===== src/rtl/pc_run_sequencer_if.sv =====
// Run-sequencer bundle: decoder/ALU controls and the start request in, PC and run status out.
// Latency: n/a (wiring only).
// Backpressure: none; Stall on the bundle holds the PC.
// Ports: Start, Halt, Stall, BranchTaken, BranchTarget (driven by master);
//        Pc, CountEn, Running, Done, CycleCount, Timeout (driven by slave).
interface pc_run_sequencer_if #(
   parameter int PC_W  = 10,
   parameter int CYC_W = 16
);
   logic             Start;
   logic             Halt;
   logic             Stall;
   logic             BranchTaken;
   logic [PC_W-1:0]  BranchTarget;
   logic [PC_W-1:0]  Pc;
   logic             CountEn;
   logic             Running;
   logic             Done;
   logic [CYC_W-1:0] CycleCount;
   logic             Timeout;

   modport master (
      output Start, Halt, Stall, BranchTaken, BranchTarget,
      input  Pc, CountEn, Running, Done, CycleCount, Timeout
   );

   modport slave (
      input  Start, Halt, Stall, BranchTaken, BranchTarget,
      output Pc, CountEn, Running, Done, CycleCount, Timeout
   );
endinterface


===== src/rtl/pc_run_sequencer.sv =====
// Run controller and PC owner: IDLE -> ARMED (Start high) -> RUN (Start low) -> DONE (Halt).
// Latency: first RUN cycle shows START_ADDR one cycle after Start is sampled low; Done one cycle after Halt.
// Backpressure: Stall holds Pc and suppresses Halt/branch; Start during RUN aborts back to ARMED.
// Ports: Clk, Reset_n (async active-low), bus (pc_run_sequencer_if.slave).
// Optional: define PC_RUN_SEQUENCER_WATCHDOG_EN to end a run in DONE with Timeout=1
//           once CycleCount reaches MAX_CYCLES; otherwise Timeout is tied 0.
module pc_run_sequencer #(
   parameter int PC_W       = 10,
   parameter int START_ADDR = 0,
   parameter int CYC_W      = 16,
   parameter int MAX_CYCLES = 50000
) (
   input  logic                  Clk,
   input  logic                  Reset_n,
   pc_run_sequencer_if.slave     bus
);

   typedef enum logic [1:0] {
      IDLE  = 2'd0,
      ARMED = 2'd1,
      RUN   = 2'd2,
      DONE  = 2'd3
   } state_t;

   localparam logic [PC_W-1:0] START_PC = PC_W'(START_ADDR);

   state_t           state_q, state_d;
   logic [PC_W-1:0]  pc_q;
   logic [CYC_W-1:0] cyc_q;
   logic             wd_fire;

`ifdef PC_RUN_SEQUENCER_WATCHDOG_EN
   logic timeout_q;

   // Compared against the count before this cycle's increment.
   assign wd_fire = (state_q == RUN) && (cyc_q == CYC_W'(MAX_CYCLES));

   always_ff @(posedge Clk or negedge Reset_n) begin
      if (!Reset_n) begin
         timeout_q <= 1'b0;
      end else if (wd_fire && !bus.Start) begin
         timeout_q <= 1'b1;
      end else if (state_q == DONE && bus.Start) begin
         timeout_q <= 1'b0;
      end
   end

   assign bus.Timeout = timeout_q;
`else
   wire [CYC_W-1:0] unused_max_cycles = CYC_W'(MAX_CYCLES);

   assign wd_fire     = 1'b0;
   assign bus.Timeout = 1'b0;
`endif

   // State register
   always_ff @(posedge Clk or negedge Reset_n) begin
      if (!Reset_n) state_q <= IDLE;
      else          state_q <= state_d;
   end

   // Next-state logic; in RUN an abort beats everything, and a stalled
   // instruction cannot halt because it does not retire.
   always_comb begin
      state_d = state_q;
      unique case (state_q)
         IDLE:    if (bus.Start)  state_d = ARMED;
         ARMED:   if (!bus.Start) state_d = RUN;
         RUN: begin
            if (bus.Start)                           state_d = ARMED;
            else if (wd_fire || (!bus.Stall && bus.Halt)) state_d = DONE;
         end
         DONE:    if (bus.Start)  state_d = ARMED;
         default: state_d = IDLE;
      endcase
   end

   // Outputs decoded from registered state; only CountEn sees the live controls.
   always_comb begin
      bus.Running = (state_q == RUN);
      bus.Done    = (state_q == DONE);
      bus.CountEn = (state_q == RUN) & ~bus.Stall & ~bus.Halt & ~bus.Start;
   end

   // PC and cycle counter
   always_ff @(posedge Clk or negedge Reset_n) begin
      if (!Reset_n) begin
         pc_q  <= START_PC;
         cyc_q <= '0;
      end else begin
         unique case (state_q)
            ARMED: begin
               if (!bus.Start) begin
                  pc_q  <= START_PC;
                  cyc_q <= '0;
               end
            end
            RUN: begin
               // Every RUN cycle counts, stalls and the halt cycle included.
               if (cyc_q != '1) cyc_q <= cyc_q + 1'b1;
               if (bus.Start) begin
                  pc_q <= START_PC;
               end else if (!wd_fire && !bus.Stall && !bus.Halt) begin
                  pc_q <= bus.BranchTaken ? bus.BranchTarget : pc_q + 1'b1;
               end
            end
            default: ;
         endcase
      end
   end

   assign bus.Pc         = pc_q;
   assign bus.CycleCount = cyc_q;

endmodule


===== src/flat_wrapper.sv =====
// flat-port wrapper written by rule: the top's interface ports become plain ports
module pc_run_sequencer_flat 
#(
   parameter int PC_W       = 10,
   parameter int START_ADDR = 0,
   parameter int CYC_W      = 16,
   parameter int MAX_CYCLES = 50000
)
  (Clk, Reset_n, bus_Start, bus_Halt, bus_Stall, bus_BranchTaken, bus_BranchTarget, bus_Pc, bus_CountEn, bus_Running, bus_Done, bus_CycleCount, bus_Timeout);
  pc_run_sequencer_if #(.PC_W(PC_W), .CYC_W(CYC_W)) bus_i ();
  input  logic Clk;
  input  logic Reset_n;
  input wire logic [$bits(bus_i.Start)-1:0] bus_Start;
  input wire logic [$bits(bus_i.Halt)-1:0] bus_Halt;
  input wire logic [$bits(bus_i.Stall)-1:0] bus_Stall;
  input wire logic [$bits(bus_i.BranchTaken)-1:0] bus_BranchTaken;
  input wire logic [$bits(bus_i.BranchTarget)-1:0] bus_BranchTarget;
  output wire logic [$bits(bus_i.Pc)-1:0] bus_Pc;
  output wire logic [$bits(bus_i.CountEn)-1:0] bus_CountEn;
  output wire logic [$bits(bus_i.Running)-1:0] bus_Running;
  output wire logic [$bits(bus_i.Done)-1:0] bus_Done;
  output wire logic [$bits(bus_i.CycleCount)-1:0] bus_CycleCount;
  output wire logic [$bits(bus_i.Timeout)-1:0] bus_Timeout;
  assign bus_i.Start = bus_Start;
  assign bus_i.Halt = bus_Halt;
  assign bus_i.Stall = bus_Stall;
  assign bus_i.BranchTaken = bus_BranchTaken;
  assign bus_i.BranchTarget = bus_BranchTarget;
  assign bus_Pc = bus_i.Pc;
  assign bus_CountEn = bus_i.CountEn;
  assign bus_Running = bus_i.Running;
  assign bus_Done = bus_i.Done;
  assign bus_CycleCount = bus_i.CycleCount;
  assign bus_Timeout = bus_i.Timeout;
  pc_run_sequencer #(.PC_W(PC_W), .START_ADDR(START_ADDR), .CYC_W(CYC_W), .MAX_CYCLES(MAX_CYCLES)) u_core (.Clk(Clk), .Reset_n(Reset_n), .bus(bus_i));
endmodule

===== config.mk =====
export PLATFORM = ihp-sg13g2
export DESIGN_NAME = pc_run_sequencer_flat
export DESIGN_NICKNAME = d
export VERILOG_FILES = /design/src/rtl/pc_run_sequencer_if.sv /design/src/rtl/pc_run_sequencer.sv /design/src/flat_wrapper.sv
export SDC_FILE = /design/constraint.sdc
export NUM_CORES = 1
export LEC_CHECK = 0
export ABC_AREA = 0
export BUFFER_PORTS_ARGS = -buffer_cell sg13g2_buf_4
export CAP_MARGIN = 25
export CORE_MARGIN = 22
export CORE_UTILIZATION = 55
export CTS_BUF_LIST = sg13g2_buf_8
export DETAILED_ROUTE_END_ITERATION = 12
export GPL_ROUTABILITY_DRIVEN = 0
export MAX_ROUTING_LAYER = Metal4
export PLACE_DENSITY = 0.83
export SLEW_MARGIN = 30
export SYNTH_ARGS = -nofsm -noshare
export SYNTH_HDL_FRONTEND = slang
export SYNTH_SLANG_ARGS = --single-unit

===== constraint.sdc =====
create_clock -name Clk -period 1.6 [get_ports Clk]
set_input_delay 0.08 -clock Clk [delete_from_list [all_inputs] [get_ports Clk]]
set_output_delay 0.08 -clock Clk [all_outputs]
set_load 0.03 [all_outputs]

==> impl_results.md, run 1 <==
- Outcome: complete, no violations
- CP cell instances: nand3_1 > nor4_1 > and3_1 > a22oi_1 > buf_4 > a22oi_1
- Seq/Total Area, Yosys: 47.4%
- Peak supply drop: 4450 µV
- Endpoints failing setup: 0
- Metal4 WL: around 120 µm
- Slowest CP cell: nor4_1
- Setup CP Type: reg -> reg
- Required time of the critical path: roughly 1.6 ns
- Overflow after GRT: 0
- Worst-path fanout max: 8
- CTS tree: done
- Fmax: 693 MHz
- Reg-to-Reg End: u_core.bus.CycleCount[2]
- YS warnings: 1
- Number of tap instances: 0
- CP arrival: 1.46 ns
- Max clock buf depth: 2
- Compound-Gate Fraction of Synth Area: 21.1%
- Die X-Extent: 117 µm
- Commonest non-fill, non-tap cell in the layout: buf_4
- Post-Syn Instances: about 200
- Hold Slack: about 0.08 ns
- CP endpoint kind: register
- Post-CTS Repair Setup Buffers: 0
- Post-synthesis mux area share: 0.627%
- Final HPWL DP: around 4700 µm
- Global router's overall resource usage: 8.48%
- Top Ports: 46
- Number of global-route vias before repair: 1,544
- Fin. Hold Viols: 0
- Commonest non-fill, non-tap cells in the layout: buf_4, a21oi_1, dfrbpq_1, nor2_1, o21ai_1
- Worst Setup Start Kind: register
- P_leak: 0.114 µW
- Largest family of logic cells by synthesized area: simple AND/OR/NAND/NOR gates
- Worst Tran Pin Value: ~0.28 ns
- Vias per inst: 6.08
- Detailed Route WL: 5890 µm
- R2R depth: 6
- Highest routed layer: Metal4
- Xor and xnor area share after synthesis: 0.501%
- Simple-gate share of the synthesized area: 24.0%
- Syn nets: 218
- Unique cell type count in the Yosys netlist: 22
- 1st-pass router iterations: 4
- Antenna fix cells: 0
- Metal3 wire len: 2550 µm
- Post-Syn Area per Cell: 14.3 µm²
- Largest net degree at the start of global routing: 9
- H-tree levels: 2
- Die ar.: 13,600 µm²
- Hold_buf cts: 0
- Final Skew: 0.00150 ns
- Layout cell share with drive strength beyond 1: 19.8%
- Core area: 5210 µm²
- Synthesis-to-finish area growth: 27.6%
- Worst path max stage delay: between 0.2 and 0.3 ns
- DRT iter0 DRCs: 92
- Worst Path Buf+Inv: 1
- # port buffers: 44
- Global-route wire length before repair: roughly 9500 µm
- Max-cap violations: 0
- Metal2 WL: between 3000 and 4000 µm
- Worst hold start: bus_Start
- Die height: 117 µm
- Clock latency on the worst-skew pair: 0.14 ns
- TritonCTS buffer count: 5
- Num rows: 19
- Slew margin rel.: 88.8%
- Remaining DRCs: 0
- Sink Count: 28
- Final nets: 276
- Post-Syn Area: 2900 µm²
- Worst Hold Depth: 2
- Routed via count: between 1,500 and 2,000
- Worst hold-check path type: in -> reg
- Slew Viols, Final: 0
- Clock-pin slew on the worst setup and hold paths: 0.03 ns
- # resized after CTS: 0
- Initial antenna violation count: 0
- Max-fanout violation count: 0
- Crit path max-delay family: simple AND/OR/NAND/NOR gates
- Worst Hold Path EP: u_core.state_q[1]
- Wirelength per Cell: 22.8 µm
- RSZ-0062 raised after global routing: no
- CTS root buf: buf_8
- PwrDens: 545 nW/µm²
- R2R Setup Slk: 0.16 ns
- ANT nets after route: 0
- #FFs+latches synth: 28
- CP most frequent cell: a22oi_1
- Worst r2r src: u_core.bus.CycleCount[6]
- Post-Route Setup TNS: 0 ns
- Initial Utilization: 55.6%
- Final worst-path cycle share: 90.2%
- Tmin final: 1.44 ns
==> worst max-delay path by stage <==
stage	start	to	depth (start not counted)
3_3_place_gp	u_core.bus.CycleCount[6]	u_core.bus.CycleCount[1]	6
2_1_floorplan	u_core.bus.CycleCount[0]	u_core.bus.CycleCount[3]	7
6_report	u_core.bus.CycleCount[6]	u_core.bus.CycleCount[2]	6
3_5_place_dp	u_core.bus.CycleCount[6]	u_core.bus.CycleCount[2]	6
4_1_cts	u_core.bus.CycleCount[6]	u_core.bus.CycleCount[2]	6
5_1_grt	u_core.bus.CycleCount[6]	u_core.bus.CycleCount[2]	6
==> final cells by class <==
type,instances,area (µm²)
clock buffers,5,118
fillers,279,1510
inverters,18,98.0
multi-input cells,146,1340
flip-flops and latches,28,1370
tie cells,1,7.26
repair buffers,60,762
==> state kept, by name, indices dropped and copies added, names as in the netlist <==
name	cells
u_core.bus.CycleCount	16
u_core.bus.Pc	10
u_core.state_q	2
==> where the power goes <==
| group | switching, µW | total, µW | internal [µW] |
|---|---|---|---|
| logic | 245 | 438 | 192 |
| registers | 86.2 | 1190 | 1100 |
| clock network | 156 | 387 | 231 |
==> cells in the mapped netlist <==
library cell	n	share of area [%]
xor2_1	1	0.50
mux2_1	1	0.63
nor3_2	1	0.56
dfrbpq_1	28	47
nor4_1	5	1.9
buf_1	7	1.8
and2_1	8	2.5
inv_1	18	3.4
buf_4	2	1.0
nand4_1	5	1.9
nand2b_1	6	1.9
nor3_1	3	0.94
and3_1	4	1.8
a22oi_1	12	4.5
a21oi_1	28	8.8
nand2_1	9	2.3
or2_1	2	0.63
nor2_1	25	6.3
nor2b_1	4	1.3
tielo	1	0.25
nand3_1	7	2.2
o21ai_1	25	7.8
==> cells by family after synthesis <==
group | count (synthesis)
flip-flops | 28
AND/OR/NAND/NOR | 79
buffers and inverters | 27
XOR/XNOR | 1
multiplexers | 1
AO/OA/AOI/OAI | 65
other | 1
==> per-layer routing <==
metal / vias up / track usage (%)
Metal5: - / -
Metal4: 0 / 0
Metal3: 28 / 9.11
Metal2: 704 / 16.1
Metal1: 836 / -
==> through the flow <==
stage	total power, µW	area, µm²	setup WS, ns	utilization [%]	instances
finish	2010	3700	0.156	71.0	258
global route	2110	3700	0.0414	71.0	258
CTS	2030	3700	0.181	71.0	258
detailed placement	1640	3580	0.209	68.7	253
global placement	1630	3580	0.272	68.7	253
floorplan	1420	2900	0.312	-	202
==> worst reg2reg max path, stage by stage (launching register included) <==
cell      delay [ns]
dfrbpq_1        0.25
nand3_1         0.18
nor4_1          0.26
and3_1          0.22
a22oi_1         0.18
buf_4           0.16
a22oi_1         0.08
Note: power is estimated with default switching activity, not from simulation.
==> inputs of run 2 (changes only) <==
MAX_ROUTING_LAYER = not set   (was Metal4)
REMOVE_ABC_BUFFERS = 1   (was not set)
==> run 2 against run 1 <==
  * Count of clock-buffer cells in the layout unchanged
  * Total power rose by 0.64%
  * Fmax increased by 0.90%
  * First-iteration DRC count did not move
  * Register-to-register slack about the same
  * Sequential share of layout area down 0.22 points
  * Sequential power about the same
  * Core utilization increased by 0.42 points
  * Via count grew 0.83%
  * Critical path type unchanged
  * Combinational power barely moved
  * Non-clock buffer count increased by 3
==> impl_results.md, run 2 (synthesized netlist as in run 1, its figures left out) <==
- Post-Place Setup Slack: 0.189 ns (was 0.209 ns)
- P_leak: 0.115 µW (was 0.114 µW)
- Clock-pin slew on the worst setup and hold paths: 0.03 ns (about the same)
- # port buffers: 44 (unchanged)
- Metal4 usage: 0.210% (was 0%)
- Synthesis-to-finish area growth: 28.4% (was 27.6%)
- Required time of the critical path: 1.62 ns (was 1.61 ns)
- Max reg flops: 16 (unchanged)
- Grt peak-use layer: Metal2 (unchanged)
- Max-cap violations: 0 (unchanged)
- Layout cell share with drive strength beyond 1: 19.5% (was 19.8%)
- Tmin final: 1.43 ns (was 1.44 ns)
- Hold_buf cts: 0 (unchanged)
- Post-Route Setup TNS: 0 ns (unchanged)
- Global router's overall resource usage: 6.36% (was 8.48%)
- RSZ-0062 raised after global routing: no (unchanged)
- # resized after CTS: 0 (unchanged)
- Fin. Hold Viols: 0 (unchanged)
- Die X-Extent: 117 µm (unchanged)
- Die height: 117 µm (unchanged)
- Final Skew: 0.000718 ns (was 0.00150 ns)
- PwrDens: 545 nW/µm² (about the same)
- Top Ports: 46 (unchanged)
- DRT iter0 DRCs: 92 (unchanged)
- Worst Setup Start Kind: register (unchanged)
- Initial antenna violation count: 0 (unchanged)
- Remaining DRCs: 0 (unchanged)
- Metal2 GRT Util: 17.0% (was 16.1%)
- Worst Hold Depth: 2 (unchanged)
- Die ar.: 13,600 µm² (unchanged)
- Initial Utilization: 55.6% (unchanged)
- Slew margin rel.: 88.1% (was 88.8%)
- CTS root buf: buf_8 (unchanged)
- Final HPWL DP: 5020 µm (was 4690 µm)
- Setup CP Type: reg -> reg (unchanged)
- Commonest non-fill, non-tap cells in the layout: buf_4, a21oi_1, dfrbpq_1, nor2_1, o21ai_1 (unchanged)
- Endpoints failing setup: 0 (unchanged)
- Core area: 5210 µm² (unchanged)
- Crit path launch: u_core.bus.CycleCount[6] (unchanged)
- Outcome: complete, no violations (unchanged)
- Hold Slack: 0.0804 ns (was 0.0798 ns)
- ANT nets after route: 0 (unchanged)
- Worst r2r src: u_core.bus.CycleCount[6] (unchanged)
- Worst hold start: bus_Start (unchanged)
- Slew Viols, Final: 0 (unchanged)
- Number of tap instances: 0 (unchanged)
- Max clock buf depth: 2 (unchanged)
- Largest net degree at the start of global routing: 9 (unchanged)
- Routed via count: 1,581 (was 1,568)
- Vias per inst: 6.06 (was 6.08)
- Global-route wire length before repair: 9760 µm (was 9470 µm)
- TritonCTS buffer count: 5 (unchanged)
- Metal3 Track Usage GR: 9.29% (was 9.11%)
- Worst hold-check path type: in -> reg (unchanged)
- CP endpoint kind: register (unchanged)
- Peak supply drop: 2610 µV (was 4450 µV)
- Num rows: 19 (unchanged)
- Worst Tran Pin Value: 0.298 ns (was 0.281 ns)
- Sink Count: 28 (unchanged)
- Detailed Route WL: 6170 µm (was 5890 µm)
- H-tree levels: 2 (unchanged)
- CTS tree: done (unchanged)
- Worst-path fanout max: 8 (unchanged)
- Fmax: 699 MHz (was 693 MHz)
- Fillers: 264 (was 279)
- Overflow after GRT: 0 (unchanged)
- Antenna fix cells: 0 (unchanged)
- Final nets: 279 (was 276)
- R2R depth: 6 (unchanged)
- Clock latency on the worst-skew pair: 0.14 ns (about the same)
- Setup WS post-layout: 0.169 ns (was 0.156 ns)
- Max-fanout violation count: 0 (unchanged)
- Finished Layout Cells: 261 (was 258)
- Placed cell count: 256 (was 253)
- Commonest non-fill, non-tap cell in the layout: buf_4 (unchanged)
- Wirelength per Cell: 23.7 µm (was 22.8 µm)
- Number of global-route vias before repair: 1,551 (was 1,544)
- CP arrival: 1.45 ns (was 1.46 ns)
- 1st-pass router iterations: 4 (unchanged)
- Post-CTS Repair Setup Buffers: 0 (unchanged)
- Final worst-path cycle share: 89.4% (was 90.2%)
==> run 2: cell types whose count changed in the layout (fill, tap and decap cells not counted), sizes merged <==
cell	delta
buf	+3
==> run 2: layout make-up <==
| cell class | instances | area (µm²) | share of cell area [%] |
|---|---|---|---|
| multi-input cells | 146 | 1340 | 36.0 |
| clock buffers | 5 | 118 | 3.17 |
| inverters | 18 | 98.0 | 2.64 |
| repair buffers | 63 | 784 | 21.1 |
| tie cells | 1 | 7.26 | 0.195 |
| flip-flops and latches | 28 | 1370 | 36.9 |
==> run 2: final timing paths <==
check	to	slack (ns)
setup / recovery	u_core.bus.CycleCount[2]	0.17
min in group asynchronous	u_core.bus.CycleCount[9]	0.15
max in group asynchronous	u_core.bus.Pc[1]	1.02
hold reg to reg	u_core.bus.CycleCount[5]	0.32
setup reg to reg	u_core.bus.CycleCount[2]	0.17
hold / removal	u_core.state_q[1]	0.08
==> run 2: worst max-delay path, stage by stage (launching register included) <==
cell	delay [ns]
dfrbpq_1	0.24
nand3_1	0.19
nor4_1	0.25
and3_1	0.21
a22oi_1	0.18
buf_4	0.15
a22oi_1	0.08
==> run 2: layer usage <==
layer / wire (µm) / vias to the layer above / part of all wire [%]
Metal2: 3360 / 709 / 54
Metal4: 192 / 0 / 3.1
Metal1: - / 841 / -
Metal5: 0 / - / 0
Metal3: 2620 / 31 / 42
==> run 2: power by group <==
part / switching (µW) / internal (µW) / total (µW)
Clock: 164 / 231 / 395
Combinational: 248 / 193 / 441
Sequential: 88.0 / 1100 / 1190
==> run 2: through the flow <==
| stage | area, µm² | total power (µW) | utilization [%] |
|---|---|---|---|
| floorplan | 2820 | 1410 | - |
| global placement | 3600 | 1640 | 69.2 |
| detailed placement | 3600 | 1650 | 69.2 |
| CTS | 3720 | 2050 | 71.4 |
| global route | 3720 | 2120 | 71.4 |
| finish | 3720 | 2030 | 71.4 |
==> inputs of run 3 (changes only) <==
clock period = 1.48 ns   (was 1.6 ns; I/O delays follow)
==> run 3 against run 2 <==
  * Clock power up 6.8%
  * Clock skew up 0.0026 ns
  * Sequential cell count unchanged
  * First-iteration DRC count down 24%
  * Register-to-register slack worse by 0.02 ns
  * Critical endpoint unchanged
  * Largest power group unchanged
  * Highest routed layer unchanged
==> impl_results.md, run 3 (synthesized netlist as in run 1, its figures left out) <==
- Peak supply drop: 5070 µV (was 2610 µV)
- Top Ports: 46 (unchanged)
- Worst-path fanout max: 8 (unchanged)
- CP cell instances: nand3_1 > nor4_2 > and3_1 > a22oi_1 > buf_1 > a22oi_1 (was nand3_1 > nor4_1 > and3_1 > a22oi_1 > buf_4 > a22oi_1)
- Die X-Extent: 117 µm (unchanged)
- Internal cell power: 1650 µW (was 1530 µW)
- PwrDens: 586 nW/µm² (was 545 nW/µm²)
- Slowest CP cell: dfrbpq_1 (was nor4_1)
- H-tree levels: 2 (unchanged)
- Antenna fix cells: 0 (unchanged)
- Overflow after GRT: 0 (unchanged)
- Sink Count: 28 (unchanged)
- Clock latency on the worst-skew pair: 0.14 ns (about the same)
- Comb pwr share: 21.7% (was 21.8%)
- Max reg flops: 16 (unchanged)
- Final HPWL DP: 4750 µm (was 5020 µm)
- Die ar.: 13,600 µm² (unchanged)
- Number of global-route vias before repair: 1,557 (was 1,551)
- Clock power share: 19.3% (was 19.5%)
- Commonest non-fill, non-tap cell in the layout: buf_4 (unchanged)
- Slew Viols, Final: 0 (unchanged)
- Worst Setup Start Kind: register (unchanged)
- CP arrival: 1.34 ns (was 1.45 ns)
- 1st-pass router iterations: 4 (unchanged)
- ANT nets after route: 0 (unchanged)
- Detailed Route WL: 6110 µm (was 6170 µm)
- Fmax: 752 MHz (was 699 MHz)
- Global router's overall resource usage: 6.19% (was 6.36%)
- Setup CP Type: reg -> reg (unchanged)
- Max-fanout violation count: 0 (unchanged)
- Largest net degree at the start of global routing: 9 (unchanged)
- Required time of the critical path: 1.49 ns (was 1.62 ns)
- Slew margin rel.: 88.9% (was 88.1%)
- Sequential share of power: 59.0% (was 58.8%)
- CP endpoint kind: register (unchanged)
- Die height: 117 µm (unchanged)
- Vias per inst: 6.18 (was 6.06)
- Total power: 2190 µW (was 2030 µW)
- CTS tree: done (unchanged)
- Wirelength per Cell: 23.3 µm (was 23.7 µm)
- Synthesis-to-finish area growth: 28.8% (was 28.4%)
- Final nets: 280 (was 279)
- Fin. Hold Viols: 0 (unchanged)
- Switching pwr: 536 µW (was 500 µW)
- Hold_buf cts: 0 (unchanged)
- Worst path max stage delay: 0.24 ns (was 0.25 ns)
- RSZ-0062 raised after global routing: no (unchanged)
- Final Skew: 0.00333 ns (was 0.000718 ns)
- Worst hold-check path type: in -> reg (unchanged)
- Worst Tran Pin Value: 0.278 ns (was 0.298 ns)
- Remaining DRCs: 0 (unchanged)
- Number of tap instances: 0 (unchanged)
- Hold Slack: 0.0751 ns (was 0.0804 ns)
- Endpoints failing setup: 0 (unchanged)
- DRT iter0 DRCs: 70 (was 92)
- Max-cap violations: 0 (unchanged)
- Post-Route Setup TNS: 0 ns (unchanged)
- Core area: 5210 µm² (unchanged)
- CP most frequent cell: a22oi_1 (unchanged)
- Layout cell share with drive strength beyond 1: 19.5% (about the same)
- # port buffers: 44 (unchanged)
- Num rows: 19 (unchanged)
- Initial Utilization: 55.6% (unchanged)
- CTS root buf: buf_8 (unchanged)
- P_leak: 0.116 µW (was 0.115 µW)
- Clock-pin slew on the worst setup and hold paths: 0.03 ns (about the same)
- Routed via count: 1,620 (was 1,581)
- Max clock buf depth: 2 (unchanged)
- Sw Ratio: 24.5% (was 24.7%)
- Initial antenna violation count: 0 (unchanged)
- Outcome: complete, no violations (unchanged)
- Final worst-path cycle share: 89.9% (was 89.4%)
- Commonest non-fill, non-tap cells in the layout: buf_4, a21oi_1, dfrbpq_1, nor2_1, o21ai_1 (unchanged)
- Global-route wire length before repair: 9600 µm (was 9760 µm)
- TritonCTS buffer count: 5 (unchanged)
- Tmin final: 1.33 ns (was 1.43 ns)
[run 3: cell count changes in the layout (fill, tap and decap cells not counted), sizes merged]
cell  before  now
buf       68   69
[run 3: area by class of cell]
| class | count | area [µm²] |
|---|---|---|
| sequential | 28 | 1370 |
| tie | 1 | 7.26 |
| multi-input combinational | 146 | 1350 |
| inverter | 18 | 98.0 |
| fill | 255 | 1480 |
| clock buffer | 5 | 118 |
| timing repair buffer | 64 | 784 |
[run 3: path summary, 6_finish.rpt]
check	start	endpoint	slack [ns]	depth (start not counted)
max in group asynchronous	Reset_n	u_core.bus.Pc[0]	1.04	2
hold / removal	bus_Start	u_core.state_q[1]	0.08	2
setup reg to reg	u_core.bus.CycleCount[6]	u_core.bus.CycleCount[2]	0.15	6
setup / recovery	u_core.bus.CycleCount[6]	u_core.bus.CycleCount[2]	0.15	6
hold reg to reg	u_core.bus.Pc[9]	u_core.bus.Pc[9]	0.32	2
min in group asynchronous	Reset_n	u_core.bus.CycleCount[7]	0.14	1
[run 3: timing repair]
item	4_1_cts	5_1_grt
setup buffers	0	2
gates resized for setup	0	1
setup endpoints to repair	0	2
hold endpoints to repair	0	0
[run 3: per-layer routing]
| metal | up-vias | GRT usage (%) | routed length, µm |
|---|---|---|---|
| Metal4 | 0 | 0 | 190 |
| Metal1 | 845 | - | - |
| Metal2 | 731 | 15.5 | 3120 |
| Metal5 | - | 0 | 0 |
| Metal3 | 44 | 10.0 | 2800 |
[run 3: worst max-delay path, delay by kind of cell, from the launching register on]
kind / cells / cell delay [ns]
simple gates: 3 / 0.59
flops: 1 / 0.24
buf+inv: 1 / 0.17
compound gates: 2 / 0.19
[run 3: power groups by stage]
stage	sequential [µW]	clock (µW)	combinational, µW
2_1_floorplan	1380	0	146
3_3_place_gp	1290	0	471
3_5_place_dp	1300	0	477
4_1_cts	1290	432	480
5_1_grt	1300	459	516
6_report	1290	422	475
[run 3: per-stage QoR]
stage	cells	utilization (%)	setup WS [ns]	cell area, µm²
6_report	262	71.6	0.150	3730
5_1_grt	262	71.6	0.000110	3730
4_1_cts	260	71.1	0.113	3700
3_5_place_dp	255	68.9	0.123	3590
3_3_place_gp	255	68.9	0.161	3590
2_1_floorplan	193	-	-0.00650	2820
